**config.mk**
```make
export PLATFORM = ihp-sg13g2
export DESIGN_NAME = apb_cmd_arbiter
export DESIGN_NICKNAME = d
export VERILOG_FILES = /design/src/rtl/timer_apb_pkg.sv /design/src/rtl/apb_cmd_arbiter_rr_arbiter.sv /design/src/rtl/apb_cmd_arbiter.sv
export SDC_FILE = /design/constraint.sdc
export NUM_CORES = 1
export LEC_CHECK = 0
export ABC_CLOCK_PERIOD_IN_PS = 1050
export BUFFER_PORTS_ARGS = -buffer_cell sg13g2_buf_2
export CAP_MARGIN = 20
export CORE_MARGIN = 24
export CORE_UTILIZATION = 51
export CTS_BUF_LIST = sg13g2_buf_8
export CTS_CLUSTER_SIZE = 7
export DETAILED_ROUTE_END_ITERATION = 8
export PLACE_DENSITY = 0.83
export SLEW_MARGIN = 20
export SYNTH_ARGS = -nofsm -noshare
export SYNTH_HDL_FRONTEND = slang
export SYNTH_SLANG_ARGS = --single-unit
```
**constraint.sdc**
```tcl
create_clock -name cpu_clk -period 1.05 [get_ports cpu_clk]
set_input_delay 0.21 -clock cpu_clk [delete_from_list [all_inputs] [get_ports cpu_clk]]
set_output_delay 0.21 -clock cpu_clk [all_outputs]
set_load 0.005 [all_outputs]
```
**src/rtl/timer_apb_pkg.sv**
```systemverilog
// Shared definitions for the APB command arbiter: FSM encoding, bus widths
// and the value driven on idle data/address lines.
package timer_apb_pkg;

    localparam int APB_AW = 8;
    localparam int APB_DW = 8;

    localparam logic [APB_DW-1:0] RST_DATA = 8'h00;

    typedef enum logic [1:0] {
        ST_IDLE   = 2'd0,
        ST_SETUP  = 2'd1,
        ST_ACCESS = 2'd2
    } apb_state_e;

endpackage

```
**src/rtl/apb_cmd_arbiter_rr_arbiter.sv**
```systemverilog
// Combinational round-robin picker: scans requests starting at i_ptr and
// returns the first hit as both a one-hot grant and a binary index.
module rr_arbiter #(
    parameter int NUM_REQ = 2
) (
    input  logic [NUM_REQ-1:0]         i_req,
    input  logic [$clog2(NUM_REQ)-1:0] i_ptr,
    input  logic                       i_en,
    output logic [NUM_REQ-1:0]         o_grant,
    output logic [$clog2(NUM_REQ)-1:0] o_idx
);

    localparam int IW = $clog2(NUM_REQ);

    logic          w_found;
    logic [IW-1:0] w_j;

    always_comb begin
        // NOTE: every output gets a default before the loop so no path leaves
        // a value held, which would otherwise infer a latch.
        o_grant = '0;
        o_idx   = '0;
        w_found = 1'b0;
        w_j     = '0;
        for (int k = 0; k < NUM_REQ; k++) begin
            w_j = IW'((int'(i_ptr) + k) % NUM_REQ);
            if (i_en && !w_found && i_req[w_j]) begin
                o_grant[w_j] = 1'b1;
                o_idx        = w_j;
                w_found      = 1'b1;
            end
        end
    end

endmodule

```
**src/rtl/apb_cmd_arbiter.sv**
```systemverilog
// APB master shared by NUM_REQ requesters: round-robin arbitration, SETUP /
// ACCESS sequencing, wait-state timeout and response return to the winner.
module apb_cmd_arbiter
    import timer_apb_pkg::*;
#(
    parameter int NUM_REQ     = 2,
    parameter int TIMEOUT_CYC = 16
) (
    input  logic                        cpu_clk,
    input  logic                        cpu_reset,
    input  logic [NUM_REQ-1:0]          req_valid,
    input  logic [NUM_REQ-1:0]          req_write,
    input  logic [APB_AW*NUM_REQ-1:0]   req_addr,
    input  logic [APB_DW*NUM_REQ-1:0]   req_wdata,
    output logic [NUM_REQ-1:0]          req_ack,
    output logic [NUM_REQ-1:0]          rsp_valid,
    output logic [APB_DW-1:0]           rsp_rdata,
    output logic                        rsp_slverr,
    output logic                        timeout_evt,
    output logic                        cpu_sel,
    output logic                        cpu_write,
    output logic                        cpu_enable,
    output logic [APB_AW-1:0]           cpu_address,
    output logic [APB_DW-1:0]           cpu_wdata,
    input  logic [APB_DW-1:0]           cpu_rdata,
    input  logic                        cpu_ready,
    input  logic                        cpu_slverr
);

    localparam int            IW       = $clog2(NUM_REQ);
    localparam int            CW       = $clog2(TIMEOUT_CYC);
    localparam logic [CW-1:0] CNT_LAST = CW'(TIMEOUT_CYC - 1);
    localparam logic [IW-1:0] IDX_LAST = IW'(NUM_REQ - 1);

    apb_state_e   r_state;
    logic [IW-1:0] r_ptr;
    logic [IW-1:0] r_owner;
    logic [CW-1:0] r_cnt;

    logic               w_arb_en;
    logic [NUM_REQ-1:0] w_grant;
    logic [IW-1:0]      w_idx;
    logic [NUM_REQ-1:0] w_owner_hot;
    logic [APB_AW-1:0]  w_addr;
    logic [APB_DW-1:0]  w_wdata;
    logic               w_write;
    logic               w_done;

    // The IDLE cycle carrying a response is skipped for arbitration, giving
    // the one-cycle gap between back-to-back transfers.
    assign w_arb_en    = !cpu_reset && (r_state == ST_IDLE) && (rsp_valid == '0);
    assign req_ack     = w_grant;
    assign w_owner_hot = NUM_REQ'(1) << r_owner;
    assign w_done      = cpu_ready || (r_cnt == CNT_LAST);

    rr_arbiter #(
        .NUM_REQ (NUM_REQ)
    ) u_rr_arbiter (
        .i_req   (req_valid),
        .i_ptr   (r_ptr),
        .i_en    (w_arb_en),
        .o_grant (w_grant),
        .o_idx   (w_idx)
    );

    always_comb begin
        w_addr  = '0;
        w_wdata = '0;
        w_write = 1'b0;
        for (int i = 0; i < NUM_REQ; i++) begin
            if (w_grant[i]) begin
                w_addr  = req_addr[i*APB_AW +: APB_AW];
                w_wdata = req_wdata[i*APB_DW +: APB_DW];
                w_write = req_write[i];
            end
        end
    end

    always_ff @(posedge cpu_clk) begin
        // NOTE: all state here is updated with non-blocking assignments so
        // every register samples the pre-edge values of its neighbours.
        if (cpu_reset) begin
            r_state     <= ST_IDLE;
            r_ptr       <= '0;
            r_owner     <= '0;
            r_cnt       <= '0;
            rsp_valid   <= '0;
            rsp_rdata   <= RST_DATA;
            rsp_slverr  <= 1'b0;
            timeout_evt <= 1'b0;
            cpu_sel     <= 1'b0;
            cpu_write   <= 1'b0;
            cpu_enable  <= 1'b0;
            cpu_address <= RST_DATA;
            cpu_wdata   <= RST_DATA;
        end else begin
            rsp_valid   <= '0;
            rsp_rdata   <= RST_DATA;
            rsp_slverr  <= 1'b0;
            timeout_evt <= 1'b0;
            case (r_state)
                ST_IDLE: begin
                    if (w_grant != '0) begin
                        r_owner     <= w_idx;
                        cpu_sel     <= 1'b1;
                        cpu_enable  <= 1'b0;
                        cpu_write   <= w_write;
                        cpu_address <= w_addr;
                        cpu_wdata   <= w_write ? w_wdata : RST_DATA;
                        r_state     <= ST_SETUP;
                    end
                end
                ST_SETUP: begin
                    cpu_enable <= 1'b1;
                    r_state    <= ST_ACCESS;
                end
                ST_ACCESS: begin
                    if (w_done) begin
                        // A ready slave always wins over a coincident timeout.
                        rsp_valid   <= w_owner_hot;
                        rsp_rdata   <= (cpu_ready && !cpu_write) ? cpu_rdata : RST_DATA;
                        rsp_slverr  <= cpu_ready ? cpu_slverr : 1'b1;
                        timeout_evt <= !cpu_ready;
                        cpu_sel     <= 1'b0;
                        cpu_enable  <= 1'b0;
                        cpu_write   <= 1'b0;
                        cpu_address <= RST_DATA;
                        cpu_wdata   <= RST_DATA;
                        r_cnt       <= '0;
                        r_ptr       <= (r_owner == IDX_LAST) ? '0 : r_owner + IW'(1);
                        r_state     <= ST_IDLE;
                    end else begin
                        r_cnt <= r_cnt + CW'(1);
                    end
                end
                default: r_state <= ST_IDLE;
            endcase
        end
    end

endmodule

```
# After elaboration in Yosys (flattened, before gate mapping)
# Cells that the tools add are included.
[word_totals] latch_bits=0 register_bits=39 ram_bits=0 elab_cells=93 mem_bits_ro=0 memories=0 in_bits=48 output_inout_bits=33
[op_classes] mux=38 n_div=0 magnitude_cmp=4 mul=0 bitwise_logic=4 n_reduce_logical=25 n_shift=1 n_addsub=3 eq_ne=5
[ops] operator="$mux W8" n=8
[ops] operator="$pmux W8 S2" n=2
[ops] operator="$mux W1" n=17
[ops] operator="$logic_and A1 B1 Y1" n=8
[ops] operator="$mux W2" n=4
[ops] operator="$pmux W2 S3" n=1
[ops] operator="$reduce_and A2 Y1" n=3
[ops] operator="$reduce_and A3 Y1" n=2
[ops] operator="$add A4 B1 Y4 const B" n=1
[ops] operator="$eq A4 B4 Y1 const B" n=1
[ops] operator="$logic_not A1 Y1" n=4
[ops] operator="$logic_not A2 Y1" n=2
[ops] operator="$lt A1 B2 Y1 const B" n=2
[ops] operator="$mux W4" n=1
[ops] operator="$pmux W1 S2" n=2
[ops] operator="$reduce_bool A2 Y1" n=2
[ops] operator="$reduce_or A4 Y1" n=1
[ops] operator="$not A1 Y1" n=3
[ops] operator="$pmux W1 S3" n=1
[ops] operator="$reduce_bool A3 Y1" n=1
[ops] operator="$reduce_or A3 Y1" n=1
[ops] operator="$add A1 B1 Y1 const B" n=2
[ops] operator="$demux W1 S1" n=2
[ops] operator="$eq A2 B1 Y1 const B" n=1
[ops] operator="other kinds (7)" n=8

# Longest topological paths before layout
# Gate-level depths: netlist of the first run.
[logic_depth] depth_word=14 depth_mapped=6 depth_no_buf=4

# Hierarchy
# Synthesis of the first run repeated with hierarchy kept, for this count alone.
[hier_totals] cells_unflattened=164 area_unflattened_um2=3176.4
[by_module_without_submodules] mod="apb_cmd_arbiter" instances=1 seq_area_each_um2=1910.6 cells_each=158 area_per_inst_um2=3112.9
[by_module_without_submodules] mod="rr_arbiter" instances=1 seq_area_each_um2=0.0 cells_each=6 area_per_inst_um2=63.5

# Worst setup path after synthesis of the first run
# Ideal clock, no wire load.
[synth_path] kind="reg-to-output" from="register r_ptr" to="output req_ack[1]" t_arrival_ps=708 required_ps=840 slack_ps=132 n_path_buf=3 stages_incl_launch_ff=7 path_cell_list="dfrbpq_1 nand2b_1 buf_2 and2_1 buf_2 and2_1 buf_1"
[synth_via] elab_chain_len=8 word_cells_on_any_way=23 classes_between="1 x add/sub; 4 x order compare; 11 x mux; 1 x bitwise; 6 x reduce/logical"
[synth_lines] element="start, declared" line="apb_cmd_arbiter.sv:36" text="logic [IW-1:0] r_ptr;"
[synth_lines] element="start signal, assigned" line="apb_cmd_arbiter.sv:130" text="r_ptr <= (r_owner == IDX_LAST) ? '0 : r_owner + IW'(1);"
[synth_lines] element="branches (longest 7 deep; another with $lt A1 B2 Y1)"
[synth_lines] element="$mux W2 (*)" line="apb_cmd_arbiter_rr_arbiter.sv:27" text="if (i_en && !w_found && i_req[w_j]) begin"
[synth_lines] element="end, declared" line="apb_cmd_arbiter.sv:15" text="output logic [NUM_REQ-1:0] req_ack,"
# Every way passes the cells marked *. The select of a mux whose other input is x is not followed.

# Final worst setup path of the first run
[layout_path] from="register r_state[0]" to="output req_ack[0]"
[layout_via] elab_chain_len=9 word_cells_on_any_way=11 classes_between="3 x mux; 1 x bitwise; 7 x reduce/logical"
[layout_lines] element="start, declared" line="apb_cmd_arbiter.sv:35" text="apb_state_e r_state;"
[layout_lines] element="start signal, assigned" line="apb_cmd_arbiter.sv:83" text="r_state <= ST_IDLE;"
[layout_lines] element="start signal, assigned" line="apb_cmd_arbiter.sv:110" text="r_state <= ST_SETUP;"
[layout_lines] element="start signal, assigned" line="apb_cmd_arbiter.sv:115" text="r_state <= ST_ACCESS;"
[layout_lines] element="$logic_not A2 Y1 (*)" line="apb_cmd_arbiter.sv:51" text="assign w_arb_en = !cpu_reset && (r_state == ST_IDLE) && (rsp_valid == '0);"
[layout_lines] element="$logic_and A1 B1 Y1 (*) (2 in a row)" line="apb_cmd_arbiter.sv:51"
[layout_lines] element="$logic_and A1 B1 Y1" line="apb_cmd_arbiter_rr_arbiter.sv:27"
[layout_lines] element="$mux W1" line="apb_cmd_arbiter_rr_arbiter.sv:27"
[layout_lines] element="$logic_not A1 Y1" line="apb_cmd_arbiter_rr_arbiter.sv:27"
[layout_lines] element="$logic_and A1 B1 Y1 (2 in a row)" line="apb_cmd_arbiter_rr_arbiter.sv:27"
[layout_lines] element="$mux W2 (*)" line="apb_cmd_arbiter_rr_arbiter.sv:27"
# Mark *: on every way between the ends. The rest lies on a longest branch, timed or not.

==> flow_metrics.py, run 1 <==
metrics = {
    "floorplanning": {
        "n_tap_cell": 0,
        "core_um2": 6170,
        "num_rows": 20,
        "dieArea_um2": 16800,
        "die_h_um": 130,
        "io_pins": 81,
        "chipWidth_um": 130,
        "start_util_pct": 55.3,
    },
    "synth": {
        "syn_inst": 197,
        "synth_cell_types": 27,
        "synth_seq_area_share_pct": 56.0,
        "yosysWarnings": 1,
        "ys.flop_type": "dfrbpq_1",
        "synthTopCellsByArea": "dfrbpq_1 56%, a21oi_1 8.8%, nand3_1 5.1%",
        "yosysTopAreaCell": "dfrbpq_1",
        "yosysTopAreaCellShare_pct": 56.0,
        "synth_area_um2": 3410,
        "synth.avg_cell_area_um2": 17.3,
        "ys_ff_latch": 39,
    },
    "pwr": {
        "total_power_mw": 3.55,
        "p_per_area_nw_per_um2": 723,
        "leakagePower_nw": 111,
        "max-vdd-ir-drop_mv": 5.76,
    },
    "layout": {
        "final_common_cell": "buf_2",
        "utilization_pct": 79.6,
        "area_growth_pct": 44.0,
        "nNetsFinal": 401,
        "fin_cells": 352,
        "drive_above_1_share_pct": 32.1,
        "final_cell_mix": "86 x buf_2, 39 x tiehi, 37 x dfrbpq_1, 31 x buf_1, 29 x a21oi_1",
        "n_antenna_cell": 0,
    },
    "drt": {
        "viasPerCell": 5.25,
        "vias": 1849,
        "drc_errors": 0,
        "drt_pass1_iterations": 4,
        "metal2Wirelength_um": 4400,
        "wl_metal4_um": 140,
        "wl_metal3_um": 3730,
        "avgRoutedWirePerCell_um": 23.5,
        "wl_um": 8270,
        "drt_iter0_markers": 106,
        "ant_nets": 0,
    },
    "timing": {
        "min_period_ns": 1.11,
        "rsz0062_at_grt": "yes",
        "hold_viol": 0,
        "fin_skew_ns": 0.00357,
        "slew_violations": 0,
        "finalSetupViolCount": 12,
        "timing.final.crit_share_pct": 106,
        "drv_fanout": 0,
        "max_freq_ghz": 0.897,
        "finalWorstSetupSlack_ns": -0.0642,
        "slew_headroom_pct": 87.7,
        "tightest_slew_ns": 0.308,
    },
    "placed_design": {
        "preCtsSetupSlack_ns": -0.0226,
        "placed_cells": 337,
        "hpwl_um": 6730,
        "port_buffers": 80,
        "gp_congestion": 0.529,
    },
    "clock_network": {
        "htreeDepth": 3,
        "root_buffer": "buf_8",
        "tritoncts": "built",
        "clk_pin_slew_ns": 0.03,
        "cts_sinks": 39,
        "insertion_delay_ns": 0.17,
        "ctsLongestPathBuffers": 2,
        "cts_inserted_buffers": 9,
    },
    "grt": {
        "grt_pass1_wl_um": 12100,
        "grt_max_degree": 9,
        "overflow": 0,
        "grt_use_total_pct": 6.42,
        "grt_pass1_vias": 1851,
        "antenna_found_initial": 0,
    },
    "setup_path": {
        "cp_data_arrival_time_ns": 0.90,
        "crit_path_end_kind": "output port",
        "worstSetupPathType": "flip-flop to output port",
        "crit_required_ns": 0.84,
        "r2r_slack_ns": -0.02,
        "start_kind": "flip-flop",
        "path_max_fanout": 4,
    },
    "run_status": {
        "outcome": "complete, but fails checks",
        "violations": "setup timing",
    },
    "hold_path": {
        "min_path_type": "input pin to flip-flop",
    },
    "flow_run": {
        "cap_violations": 0,
    },
}
==> path summary, 6_finish.rpt <==
check | cells past startpoint | start | to
max reg2reg | 6 | r_state[0]$_SDFFE_PP0P_ | cpu_write$_SDFFE_PP0P_
min | 2 | cpu_rdata[5] | rsp_rdata[5]$_SDFF_PP0_
max | 4 | r_state[0]$_SDFFE_PP0P_ | req_ack[0]
min reg2reg | 2 | cpu_address[2]$_SDFFE_PP0P_ | cpu_address[2]$_SDFFE_PP0P_
==> cell usage after synthesis (3+ instances only) <==
cell type	n
a21o_1	11
a21oi_1	33
and2_1	14
buf_1	4
buf_2	8
buf_4	3
dfrbpq_1	39
inv_1	7
nand2_1	10
nand2b_1	4
nand3_1	19
nand4_1	10
nor2_1	6
nor3_1	3
o21ai_1	11
==> layout make-up <==
type                            count  area, µm²
Timing Repair Buffer              122       1110
Inverter                            7       38.1
Sequential cell                    39       1910
Tie cell                           39        283
Clock buffer                        9        212
Multi-Input combinational cell    135       1340
Clock inverter                      1       5.44
Fill cell                         262       1260
==> repair_timing <==
| action | 4_1_cts | 5_1_grt |
|---|---|---|
| setup buffers | 2 | 4 |
| endpoints found under the hold margin | 0 | 0 |
| resized for setup | 3 | 20 |
| hold buffers | 0 | 0 |
| setup endpoints to repair | 2 | 31 |
| pin swaps | 2 | 26 |
==> worst max-delay path: stages (launching register included) <==
cell and delay (ns):
dfrbpq_2 0.20, nor4_2 0.17, nor2b_2 0.16, and3_1 0.13, buf_2 0.09
==> cell families after synthesis <==
family,count (synthesis),share of synthesized area [%]
simple gates,79,22.3
buf+inv,22,5.37
other cells,1,0.213
compound gates,56,16.1
flops,39,56.0
==> sequential cells by signal, indices dropped and copies added (netlist names) <==
signal,count
cpu_address,8
cpu_enable,1
cpu_sel,1
cpu_wdata,8
cpu_write,1
r_cnt,4
r_owner,1
r_ptr,1
r_state,2
rsp_rdata,8
rsp_slverr,1
rsp_valid,2
timeout_evt,1
==> through the flow <==
step / setup TNS, ns / instance area, µm² / hold WS, ns
CTS: -0.0858 / 4790 / 0.181
finish: -0.134 / 4910 / 0.190
detailed placement: -0.0654 / 4550 / 0.285
global placement: -0.00659 / 4550 / 0.283
global route: -1.46 / 4910 / 0.179
floorplan: 0 / 3690 / 0.256
==> power breakdown <==
part / switching (mW) / internal (mW)
Combinational: 0.195 / 0.202
Sequential: 0.0299 / 2.12
Clock: 0.372 / 0.631
Total: 0.597 / 2.95
==> layer usage <==
layer   global-route usage, %  part of all wire, %  vias up
Metal1                      -                    -      999
Metal2                   16.0                   53      815
Metal3                   10.3                   45       35
Metal4                      0                  1.7        0
Metal5                      0                    0        -
No activity file was read; power rests on OpenSTA's default activity.
==> run 2: changes to the inputs <==
- PLACE_DENSITY: 0.83 -> 0.9
- SKIP_CTS_REPAIR_TIMING: not set -> 1
==> flow_metrics.py, run 2 (synthesis results as in run 1) <==
metrics = {
    "run_status": {
        "outcome": "complete, but fails checks",
        "violations": "setup timing",
    },
    "layout": {
        "utilization_pct": 79.5,
        "final_common_cell": "buf_2",
        "top_regs": "cpu_address x8, cpu_wdata x8, rsp_rdata x8",
        "final_cell_mix": "84 x buf_2, 39 x tiehi, 38 x dfrbpq_1, 32 x a21oi_1, 28 x buf_1",
        "area_growth_pct": 43.8,
        "drive_above_1_share_pct": 31.5,
        "n_antenna_cell": 0,
        "nNetsFinal": 398,
        "fin_cells": 349,
        "filler_cell_count": 250,
    },
    "setup_path": {
        "worstSetupPathType": "flip-flop to output port",
        "cp_data_arrival_time_ns": 0.98,
        "path_max_fanout": 3,
        "r2r_end": "cpu_address[5]$_SDFFE_PP0P_",
        "start_kind": "flip-flop",
        "cp-endpoint": "req_ack[0]",
        "crit_start": "r_state[0]$_SDFFE_PP0P_",
        "r2r_cells": 7,
        "crit_required_ns": 0.84,
        "crit_path_end_kind": "output port",
        "r2r_slack_ns": -0.05,
        "reg2reg_from": "r_state[0]$_SDFFE_PP0P_",
    },
    "timing": {
        "drv_fanout": 0,
        "slew_headroom_pct": 88.3,
        "fin_skew_ns": 0.00244,
        "min_period_ns": 1.19,
        "rsz0062_at_grt": "yes",
        "finalSetupViolCount": 13,
        "tightest_slew_ns": 0.292,
        "max_freq_ghz": 0.837,
        "slew_violations": 0,
        "hold_viol": 0,
        "finalWorstSetupSlack_ns": -0.144,
        "timing.final.crit_share_pct": 114,
    },
    "drt": {
        "ant_nets": 0,
        "drc_errors": 0,
        "vias": 1854,
        "viasPerCell": 5.31,
        "avgRoutedWirePerCell_um": 24.7,
        "drt_pass1_iterations": 4,
        "metal2Wirelength_um": 4660,
        "drt_iter0_markers": 152,
        "top_layer": "Metal4",
        "wl_um": 8610,
        "wl_metal4_um": 212,
        "wl_metal3_um": 3740,
    },
    "placed_design": {
        "placed_cells": 334,
        "port_buffers": 80,
        "gp_congestion": 0.532,
        "hpwl_um": 6700,
    },
    "clock_network": {
        "ctsLongestPathBuffers": 2,
        "insertion_delay_ns": 0.17,
        "htreeDepth": 3,
        "tritoncts": "built",
        "cts_sinks": 39,
        "root_buffer": "buf_8",
        "cts_inserted_buffers": 9,
        "clk_pin_slew_ns": 0.03,
    },
    "grt": {
        "antenna_found_initial": 0,
        "grt_max_degree": 9,
        "grt_pass1_vias": 1837,
        "grt_use_total_pct": 6.67,
        "grt_pass1_wl_um": 12400,
        "overflow": 0,
    },
    "floorplanning": {
        "start_util_pct": 55.3,
        "die_h_um": 130,
        "dieArea_um2": 16800,
        "core_um2": 6170,
        "chipWidth_um": 130,
        "n_tap_cell": 0,
        "io_pins": 81,
        "num_rows": 20,
    },
    "pwr": {
        "leakagePower_nw": 117,
        "p_per_area_nw_per_um2": 726,
        "max-vdd-ir-drop_mv": 7.24,
    },
    "hold_path": {
        "min_path_type": "input pin to flip-flop",
    },
    "flow_run": {
        "cap_violations": 0,
    },
}
-- run 2: worst min path at each step --
| stage | cells past startpoint | slack, ns | startpoint | endpoint |
|---|---|---|---|---|
| 5_1_grt | 2 | 0.18 | cpu_rdata[3] | rsp_rdata[3]$_SDFF_PP0_ |
| 3_5_place_dp | 2 | 0.28 | cpu_address[1]$_SDFFE_PP0P_ | cpu_address[1]$_SDFFE_PP0P_ |
| 2_1_floorplan | 1 | 0.26 | r_owner$_SDFFE_PP0P_ | rsp_valid[0]$_SDFF_PP0_ |
| 4_1_cts | 2 | 0.18 | cpu_rdata[5] | rsp_rdata[5]$_SDFF_PP0_ |
| 3_3_place_gp | 2 | 0.28 | cpu_address[6]$_SDFFE_PP0P_ | cpu_address[6]$_SDFFE_PP0P_ |
| 6_report | 2 | 0.19 | cpu_rdata[5] | rsp_rdata[5]$_SDFF_PP0_ |
-- run 2: cell type report --
class | count | area, µm² | share of cell area, %
flip-flops and latches | 39 | 1910 | 39.0
clock inverters | 1 | 5.44 | 0.111
inverters | 7 | 38.1 | 0.777
repair buffers | 119 | 1120 | 22.9
tie cells | 39 | 283 | 5.77
multi-input cells | 135 | 1330 | 27.2
clock buffers | 9 | 212 | 4.33
-- run 2: per-stage QoR --
step / total power [mW] / setup WS, ns / TNS [ns] / cell area (µm²) / hold WS [ns]
floorplan: 2.33 / 0.132 / 0 / 3690 / 0.256
CTS: 3.52 / -0.176 / -0.309 / 4760 / 0.180
global route: 3.68 / -0.226 / -2.22 / 4900 / 0.179
finish: 3.56 / -0.144 / -0.433 / 4900 / 0.188
global placement: 2.50 / -0.0131 / -0.0332 / 4540 / 0.280
detailed placement: 2.52 / -0.0681 / -0.603 / 4540 / 0.283
-- run 2: worst max-delay path: stages, from the launching register on --
cell,delay [ns]
dfrbpq_2,0.18
nor4_2,0.21
nor2b_2,0.19
and3_1,0.14
buf_2,0.09
-- run 2: where the power goes --
| group | switching, mW | internal (mW) |
|---|---|---|
| registers | 0.0301 | 2.12 |
| logic | 0.203 | 0.208 |
| clock network | 0.369 | 0.631 |
-- run 2: routing by layer --
| metal | up-vias | GRT usage [%] |
|---|---|---|
| Metal2 | 820 | 16.6 |
| Metal3 | 40 | 10.7 |
| Metal5 | - | 0 |
| Metal4 | 0 | 0 |
| Metal1 | 994 | - |
==> run 3: changes to the inputs <==
- CORE_UTILIZATION: 51 -> 35
- PLACE_DENSITY: 0.9 -> 0.67
==> flow_metrics.py, run 3 (synthesis results as in run 1) <==
metrics = {
    "timing": {
        "finalWorstSetupSlack_ns": -0.105,
        "rsz0062_at_grt": "yes",
        "fin_setup_tns_ns": -0.150,
        "timing.final.crit_share_pct": 110,
        "min_period_ns": 1.15,
        "max_freq_ghz": 0.866,
        "tightest_slew_ns": 0.175,
        "hold_viol": 0,
        "slew_headroom_pct": 93.0,
        "slew_violations": 0,
        "drv_fanout": 0,
        "fin_skew_ns": 0.00300,
        "finalSetupViolCount": 2,
    },
    "setup_path": {
        "crit_path_end_kind": "output port",
        "cpPeakStageDelay_ns": 0.19,
        "r2r_cells": 6,
        "start_kind": "flip-flop",
        "worstSetupPathType": "flip-flop to output port",
        "cp_data_arrival_time_ns": 0.94,
        "path_max_fanout": 3,
        "slowest_stage": "nor4_2",
        "crit_required_ns": 0.84,
        "path_cells": "nor4_2 > nor2b_2 > and3_1 > buf_2",
    },
    "drt": {
        "ant_nets": 0,
        "viasPerCell": 5.01,
        "drt_iter0_markers": 130,
        "drc_errors": 0,
        "vias": 1744,
        "avgRoutedWirePerCell_um": 23.7,
        "drt_pass1_iterations": 4,
        "wl_um": 8260,
    },
    "layout": {
        "drive_above_1_share_pct": 32.8,
        "n_antenna_cell": 0,
        "filler_cell_count": 560,
        "final_common_cell": "buf_2",
        "final_cell_mix": "89 x buf_2, 39 x tiehi, 37 x dfrbpq_1, 33 x a21oi_1, 22 x buf_1",
        "utilization_pct": 52.2,
        "top_regs": "cpu_address x8, cpu_wdata x8, rsp_rdata x8",
        "fin_cells": 348,
        "nNetsFinal": 397,
        "area_growth_pct": 42.2,
    },
    "placed_design": {
        "gp_congestion": 0.541,
        "placed_cells": 335,
        "hpwl_um": 6910,
        "port_buffers": 80,
    },
    "floorplanning": {
        "n_tap_cell": 0,
        "dieArea_um2": 21500,
        "num_rows": 25,
        "chipWidth_um": 147,
        "core_um2": 9300,
        "die_h_um": 147,
        "io_pins": 81,
        "start_util_pct": 36.7,
    },
    "run_status": {
        "outcome": "complete, but fails checks",
        "violations": "setup timing",
    },
    "grt": {
        "antenna_found_initial": 0,
        "grt_pass1_wl_um": 12700,
        "grt_use_total_pct": 5.39,
        "overflow": 0,
        "grt_pass1_vias": 1880,
        "grt_max_degree": 9,
    },
    "clock_network": {
        "ctsLongestPathBuffers": 2,
        "root_buffer": "buf_8",
        "cts_sinks": 39,
        "insertion_delay_ns": 0.17,
        "clk_pin_slew_ns": 0.03,
        "cts_inserted_buffers": 9,
        "htreeDepth": 3,
        "tritoncts": "built",
    },
    "pwr": {
        "leakagePower_nw": 299,
        "p_per_area_nw_per_um2": 726,
        "max-vdd-ir-drop_mv": 2.99,
    },
    "flow_run": {
        "cap_violations": 0,
    },
    "hold_path": {
        "min_path_type": "input pin to flip-flop",
        "holdPathStages": 2,
    },
}
run 3: cell types whose count changed in the layout (fill, tap and decap cells not counted), moves of 5 or more:
cell	delta
buf_8	-5
buf_1	-6
buf_2	+5
buf_4	+5
run 3: layout make-up:
class,count,area [µm²],share of cell area [%]
Timing Repair Buffer,118,1080,22.2
Inverter,7,38.1,0.785
Clock buffer,9,212,4.38
Clock inverter,1,5.44,0.112
Tie cell,39,283,5.83
Sequential cell,39,1910,39.5
Multi-Input combinational cell,135,1320,27.2
run 3: power breakdown:
group          switching, mW  internal [mW]  total [mW]
sequential            0.0269           2.12        2.15
combinational          0.185          0.182       0.367
clock                  0.375          0.631        1.01
total                  0.587           2.93        3.52
run 3: worst max-delay path: cells and delay by family, from the launching register on:
family / cells / cell delay (ns)
and+or+nand+nor: 3 / 0.50
DFF: 1 / 0.18
buffers and inverters: 1 / 0.09
run 3: per-layer routing:
metal | vias up | GRT usage [%] | routed length, µm
Metal5 | - | 0 | 0
Metal4 | 0 | 0 | 88
Metal3 | 20 | 8.32 | 3490
Metal2 | 734 | 13.9 | 4680
Metal1 | 990 | - | -
run 3: worst paths after layout:
kind | start | to | slack (ns)
setup / recovery | r_state[0]$_SDFFE_PP0P_ | req_ack[0] | -0.10
hold reg to reg | cpu_address[0]$_SDFFE_PP0P_ | cpu_address[0]$_SDFFE_PP0P_ | 0.29
setup reg to reg | r_state[0]$_SDFFE_PP0P_ | r_owner$_SDFFE_PP0P_ | 0.06
hold / removal | cpu_rdata[7] | rsp_rdata[7]$_SDFF_PP0_ | 0.19
run 3: stage by stage:
step	area, µm²	hold slack (ns)	total power, mW	worst slack (ns)
after floorplan	3690	0.256	2.33	0.132
after global placement	4590	0.279	2.52	-0.0164
after detailed placement	4590	0.287	2.53	-0.0489
after CTS	4810	0.180	3.55	-0.170
after global routing	4850	0.180	3.67	-0.178
final	4850	0.189	3.52	-0.105
